**src/rtl/matrix_inverse_engine.sv**
```systemverilog
// Sequential Gauss-Jordan inverter for an NxN signed Q(W-FRAC).FRAC matrix, one divider + one multiplier.
// Define MATINV_PIVOT_EN to enable row-swap pivot search on a zero diagonal pivot.
module matrix_inverse_engine #(
    parameter int N    = 5,
    parameter int W    = 16,
    parameter int FRAC = 8
) (
    input  logic         clk,
    input  logic         rst,
    input  logic         start,
    input  logic         in_valid,
    output logic         in_ready,
    input  logic [W-1:0] in_data,
    output logic         out_valid,
    input  logic         out_ready,
    output logic [W-1:0] out_data,
    output logic         busy,
    output logic         done,
    output logic         singular
);
    localparam int NN = N * N;
    localparam int AW = $clog2(NN);
    localparam int QW = W + FRAC;
    localparam int DW = $clog2(QW + 1);
    localparam logic [AW-1:0] NA        = AW'(N);
    localparam logic [AW-1:0] LAST_ROW  = AW'(N - 1);
    localparam logic [AW-1:0] LAST_COL  = AW'(2 * N - 1);
    localparam logic [AW-1:0] LAST_ELEM = AW'(NN - 1);
    localparam logic [DW-1:0] LAST_DIV  = DW'(QW);
    localparam logic signed [2*W:0] SMAX = {{(W+2){1'b0}}, {(W-1){1'b1}}};
    localparam logic signed [2*W:0] SMIN = {{(W+2){1'b1}}, {(W-1){1'b0}}};
    localparam logic signed [W-1:0] ONE  = W'(1) << FRAC;

    typedef enum logic [2:0] {
        S_IDLE, S_LOAD, S_DIV, S_SEARCH, S_SWAP, S_NORM, S_ELIM, S_UNLOAD
    } state_t;

    state_t state, state_nxt;

    logic signed [W-1:0] a_mem   [NN];
    logic signed [W-1:0] inv_mem [NN];

    logic [AW-1:0] piv, row, col, srow, idx;
    logic [DW-1:0] dcnt;
    logic [W-1:0]  divisor, rem;
    logic [QW-1:0] quo;
    logic          p_neg;
    logic signed [W-1:0] recip, f_reg;

    logic [AW-1:0] ccol, jrow, nrow;
    logic          sel_inv, row_last;
    logic signed [W-1:0] pivot, xi, xj, f_eff, mul_a, wr_val;
    logic signed [2*W-1:0] prod, prod_sh;
    logic [W:0]    shifted, trial;
    logic [W-1:0]  rem_nxt;
    logic [QW-1:0] quo_nxt;
    logic          in_fire, out_fire, fail;

    function automatic logic [AW-1:0] addr(input logic [AW-1:0] r, input logic [AW-1:0] c);
        return r * NA + c;
    endfunction

    function automatic logic signed [W-1:0] sat(input logic signed [2*W:0] v);
        if (v > SMAX) return SMAX[W-1:0];
        if (v < SMIN) return SMIN[W-1:0];
        return v[W-1:0];
    endfunction

    // Quotient is a magnitude; the negative range reaches one further than the positive.
    function automatic logic signed [W-1:0] sat_recip(input logic [QW-1:0] q, input logic neg);
        logic [QW-1:0] lim;
        lim = neg ? (QW'(1) << (W - 1)) : ((QW'(1) << (W - 1)) - QW'(1));
        if (q > lim) return neg ? SMIN[W-1:0] : SMAX[W-1:0];
        return neg ? -$signed(q[W-1:0]) : $signed(q[W-1:0]);
    endfunction

    assign in_ready  = (state == S_LOAD);
    assign out_valid = (state == S_UNLOAD);
    assign busy      = (state != S_IDLE);
    assign out_data  = (state == S_UNLOAD) ? inv_mem[idx] : '0;

    always_comb begin
        sel_inv = (col >= NA);
        ccol    = sel_inv ? col - NA : col;
        jrow    = (state == S_SWAP) ? srow : row;
        pivot   = a_mem[addr(piv, piv)];
        xi      = sel_inv ? inv_mem[addr(piv, ccol)] : a_mem[addr(piv, ccol)];
        xj      = sel_inv ? inv_mem[addr(jrow, ccol)] : a_mem[addr(jrow, ccol)];
        // The row factor is captured before its own column is overwritten.
        f_eff   = (col == '0) ? a_mem[addr(row, piv)] : f_reg;
        mul_a   = (state == S_NORM) ? recip : f_eff;
        prod    = $signed({{W{mul_a[W-1]}}, mul_a}) * $signed({{W{xi[W-1]}}, xi});
        prod_sh = prod >>> FRAC;
        if (state == S_NORM)
            wr_val = sat({prod_sh[2*W-1], prod_sh});
        else
            wr_val = sat({{(W+1){xj[W-1]}}, xj} - {prod_sh[2*W-1], prod_sh});

        shifted = {rem, quo[QW-1]};
        trial   = shifted - {1'b0, divisor};
        rem_nxt = trial[W] ? shifted[W-1:0] : trial[W-1:0];
        quo_nxt = {quo[QW-2:0], ~trial[W]};

        nrow = row + AW'(1);
        if (nrow == piv) nrow = nrow + AW'(1);
        row_last = (nrow >= NA);
    end

    always_ff @(posedge clk) begin
        if (rst) state <= S_IDLE;
        else     state <= state_nxt;
    end

    always_comb begin
        state_nxt = state;
        fail      = 1'b0;
        in_fire   = (state == S_LOAD) && in_valid;
        out_fire  = (state == S_UNLOAD) && out_ready;
        case (state)
            S_IDLE:   if (start) state_nxt = S_LOAD;
            S_LOAD:   if (in_fire && idx == LAST_ELEM) state_nxt = S_DIV;
            S_DIV: begin
                if (dcnt == '0 && pivot == '0) begin
`ifdef MATINV_PIVOT_EN
                    if (piv == LAST_ROW) begin
                        fail      = 1'b1;
                        state_nxt = S_IDLE;
                    end else begin
                        state_nxt = S_SEARCH;
                    end
`else
                    fail      = 1'b1;
                    state_nxt = S_IDLE;
`endif
                end else if (dcnt == LAST_DIV) begin
                    state_nxt = S_NORM;
                end
            end
`ifdef MATINV_PIVOT_EN
            S_SEARCH: begin
                if (a_mem[addr(srow, piv)] != '0) begin
                    state_nxt = S_SWAP;
                end else if (srow == LAST_ROW) begin
                    fail      = 1'b1;
                    state_nxt = S_IDLE;
                end
            end
            S_SWAP:   if (col == LAST_COL) state_nxt = S_DIV;
`endif
            S_NORM:   if (col == LAST_COL) state_nxt = S_ELIM;
            S_ELIM: begin
                if (col == LAST_COL && row_last)
                    state_nxt = (piv == LAST_ROW) ? S_UNLOAD : S_DIV;
            end
            S_UNLOAD: if (out_fire && idx == LAST_ELEM) state_nxt = S_IDLE;
            default:  state_nxt = S_IDLE;
        endcase
    end

    always_ff @(posedge clk) begin
        if (rst) begin
            piv      <= '0;
            row      <= '0;
            col      <= '0;
            srow     <= '0;
            idx      <= '0;
            dcnt     <= '0;
            done     <= 1'b0;
            singular <= 1'b0;
        end else begin
            done <= fail || (out_fire && idx == LAST_ELEM);
            if (fail) singular <= 1'b1;
            case (state)
                S_IDLE: begin
                    if (start) begin
                        singular <= 1'b0;
                        idx      <= '0;
                        piv      <= '0;
                        dcnt     <= '0;
                    end
                end
                S_LOAD: if (in_fire) idx <= (idx == LAST_ELEM) ? '0 : idx + AW'(1);
                S_DIV: begin
                    dcnt <= (state_nxt == S_DIV) ? dcnt + DW'(1) : '0;
                    col  <= '0;
                    srow <= piv + AW'(1);
                end
                S_SEARCH: srow <= srow + AW'(1);
                S_SWAP:   col <= (col == LAST_COL) ? '0 : col + AW'(1);
                S_NORM: begin
                    col <= (col == LAST_COL) ? '0 : col + AW'(1);
                    if (col == LAST_COL) row <= (piv == '0) ? AW'(1) : '0;
                end
                S_ELIM: begin
                    if (col == LAST_COL) begin
                        col <= '0;
                        row <= nrow;
                        if (row_last) piv <= piv + AW'(1);
                    end else begin
                        col <= col + AW'(1);
                    end
                end
                S_UNLOAD: if (out_fire) idx <= (idx == LAST_ELEM) ? '0 : idx + AW'(1);
                default: ;
            endcase
        end
    end

    always_ff @(posedge clk) begin
        if (state == S_IDLE && start) begin
            for (int k = 0; k < NN; k++)
                inv_mem[k[AW-1:0]] <= ((k % N) == (k / N)) ? ONE : '0;
        end
        if (in_fire) a_mem[idx] <= in_data;
        // Restoring division of 2^(2*FRAC) by |pivot|: one setup cycle, then one bit per cycle.
        if (state == S_DIV) begin
            if (dcnt == '0) begin
                divisor <= pivot[W-1] ? $unsigned(-pivot) : $unsigned(pivot);
                rem     <= '0;
                quo     <= QW'(1) << (2 * FRAC);
                p_neg   <= pivot[W-1];
            end else begin
                rem <= rem_nxt;
                quo <= quo_nxt;
                if (dcnt == LAST_DIV) recip <= sat_recip(quo_nxt, p_neg);
            end
        end
        if (state == S_NORM) begin
            if (sel_inv) inv_mem[addr(piv, ccol)] <= wr_val;
            else         a_mem[addr(piv, ccol)]   <= wr_val;
        end
        if (state == S_ELIM) begin
            if (col == '0) f_reg <= f_eff;
            if (sel_inv) inv_mem[addr(row, ccol)] <= wr_val;
            else         a_mem[addr(row, ccol)]   <= wr_val;
        end
`ifdef MATINV_PIVOT_EN
        if (state == S_SWAP) begin
            if (sel_inv) begin
                inv_mem[addr(piv, ccol)]  <= xj;
                inv_mem[addr(srow, ccol)] <= xi;
            end else begin
                a_mem[addr(piv, ccol)]  <= xj;
                a_mem[addr(srow, ccol)] <= xi;
            end
        end
`endif
    end

endmodule

```
**config.mk**
```make
export PLATFORM = asap7
export DESIGN_NAME = matrix_inverse_engine
export DESIGN_NICKNAME = d
export VERILOG_FILES = /design/src/rtl/matrix_inverse_engine.sv
export SDC_FILE = /design/constraint.sdc
export NUM_CORES = 2
export LEC_CHECK = 0
export BUFFER_PORTS_ARGS = -buffer_cell BUFx2_ASAP7_75t_R
export CAP_MARGIN = 40
export CORE_MARGIN = 1.2
export CORE_UTILIZATION = 40
export CORNER = BC
export CTS_BUF_LIST = BUFx2_ASAP7_75t_R BUFx4_ASAP7_75t_R BUFx8_ASAP7_75t_R
export DETAILED_ROUTE_END_ITERATION = 6
export PLACE_DENSITY = 0.56
export SLEW_MARGIN = 15
export SYNTH_ARGS = -nofsm -noshare
export SYNTH_HDL_FRONTEND = slang
export SYNTH_SLANG_ARGS = --single-unit
```
**constraint.sdc**
```tcl
# times in ps, capacitances in fF
create_clock -name clk -period 3310 [get_ports clk]
set_input_delay 165.5 -clock clk [delete_from_list [all_inputs] [get_ports clk]]
set_output_delay 165.5 -clock clk [all_outputs]
set_load 1 [all_outputs]
```
==> impl_results.md <==
* Slowest cell on the critical path: FAx1
* CTS tree: done
* Top flop regs: inv_mem: 512 flops, a_mem: 400 flops, quo: 24 flops
* Drt total wl at 48.9 mm
* CP dominant cell by count: MAJx2
* Clock tree sinks at 1,041
* Via count at 112,691
* Post-synthesis sequential area ratio at between 20% and 30%
* Clock Tree Buf Depth at 4
* CTS buffer count at 143
* Yosys reg bits at 1,041
* Worst EP required at 3399 ps
* Post-CTS Setup Inserts at 0
* Die Footprint at 3520 sq um
* First drt pass iteration count at 6
* Part of the cycle the worst path needs at 56.9%
* Cell area after layout at 1300 sq um
* Area after DPL at 1260 sq um
* Prevailing post-synth register cell: DFFHQNx1
* H-tree depth at 4
* Unrepaired setup endpoints after global routing: false
* CP delay by family, top: adder cells
* HP Class: flip-flop to flip-flop
* M2 Wirelength at ~16 mm
* Total core area at about 3200 sq um
* GRT Total Usage at between 10% and 20%
* DP HPWL at 30.5 mm
* Crit start category: flip-flop
* Fillers at 16,032
* Ratio of cells with drive above 1 in the final layout at 37.6%
* Commonest non-fill, non-tap cells in the layout: NAND2x1 (1,434), OA211x2 (1,126), AND2x2 (1,116), DFFHQNx1 (1,036), AO21x1 (959)
* Largest net degree at the start of global routing at 109
* M4 wire len at 7.51 mm
* Post_cts resized at 0
* Max Cap Viol at 0
* Syn-to-layout area delta at 0.458%
* Clock Pin Slew Worst Setup and Hold Paths at 11 ps
* First-pass GRT wire length at 65.9 mm
* Slew Viols, Final at 0
* Commonest non-fill, non-tap cell in the layout: NAND2x1
* WP data arrival at roughly 2000 ps
* Die span in x at ~59 microns
* Hold_sp: f_reg[7]
* Max transition margin at 1.79%
* Reg2reg start: piv[1]
* Synth warn at 1
* Dominant cells by area after synthesis: DFFHQNx1 (23%), OA211x2 (10%), NAND2x1 (9.7%)
* Antenna cells at 0
* Outcome: finished clean
* Fraction of registers with async set/reset at 0%
* Place WS at 1501 ps
* Hold_buf cts at 0
* Worst setup EP type: flip-flop
* Clock Latency Late Sink at 99 ps
* Number of flip-flops under the largest register name at 512
* Bufs and invs on worst path at 8
* Max stage delay on crit path at 84 ps
* Post-layout min period at 1882 ps
* Cell area after synthesis at roughly 1300 sq um
* Synth Area per Inst at 0.113 sq um
* Largest reg by FF count: inv_mem
* Antenna Violating Nets Remaining at 0
* Post-layout net count at 11,029
* Syn nets at 11,712
* Crit path from: piv[1]
* Die Ht at just under 60 microns
* Via density per instance at 9.80
* Synth area leader: DFFHQNx1
* Port buffer count at 41
* DR iter-0 viols at 3,328
* Top cell type's share of synthesized area at 23.4%
* Number of global-route vias before repair at 93,587
* Final setup violating endpoints at 0
* Avg WL per Cell at roughly 4.2 microns
* Worst setup margin at 1428 ps
* Gpl congestion at between 0.6 and 0.7
* Synth Instances at ~11,000
* Starting Density at 40.2%
* Hold Fails Final Rpt at 0
* Sequential cell area at 304 sq um
* Crit path max fanout at 89
* Sum of negative setup slack at 0 ps
* Fmax at 531 MHz
* Distinct cells, synth at 48
* DRC violations left at 0
* Worst Setup Path Type: flip-flop to flip-flop
* Clk_skew at 8.08 ps
* FP Rows at 210
* CTS Root Cell: BUFx8
* Slew @ Worst Pin at 314 ps
* Global route overflow at 0
* # IOs at 42
* DR WL M3 at 22.8 mm
* Area of the multi-input gates at 872 sq um
==> final timing paths <==
check,depth (start not counted),to,slack (ps)
max,53,inv_mem[19][7],1428
min reg2reg,1,f_reg[7],36
min,1,f_reg[7],36
max reg2reg,53,inv_mem[19][7],1428
==> per-stage QoR <==
step	instances	hold slack [ps]	util, %
after floorplan	11450	33.9	-
after global placement	11189	35.1	38.8
after detailed placement	11247	35.2	39.2
after CTS	11494	35.7	40.3
after global routing	11501	36.3	40.4
final	11501	35.7	40.4
==> cells in the mapped netlist, types with 201 or more instances <==
cell         n
AND2x2    1117
AND3x1     280
AO21x1     960
BUFx2     1003
DFFHQNx1  1041
FAx1       241
INVx1      914
NAND2x1   1436
NOR2x1     202
OA211x2   1126
OA21x2     664
OAI21x1    376
OR3x1      896
XNOR2x2    201
==> kinds of logic after synthesis <==
kind of cell	Yosys count	share of synthesized area [%]
AO/OA/AOI/OAI	3592	30.3
XOR/XNOR	285	3.53
adder cells (fa/ha/maj)	328	4.68
AND/OR/NAND/NOR	4226	28.8
buffers and inverters	1978	9.21
flip-flops	1041	23.4
==> area by class of cell <==
type	instances	area share, %
clock inverters	21	0.0987
clock buffers	226	2.70
multi-input cells	8431	67.1
inverters	914	3.08
well taps	632	1.42
repair buffers	236	2.27
flip-flops and latches	1041	23.3
==> layer usage <==
| layer | vias up | global-route usage (%) | part of all wire, % |
|---|---|---|---|
| M7 | - | 0.184 | 0.16 |
| M6 | 25 | 0.0904 | 0.16 |
| M5 | 69 | 4.25 | 4.4 |
| M4 | 1306 | 6.29 | 15 |
| M3 | 10720 | 31.5 | 47 |
| M2 | 63076 | 34.7 | 33 |
| M1 | 37495 | - | - |
Power is not shown: default switching activity piles up to over one toggle a cycle in this logic, so the estimate is an artifact.
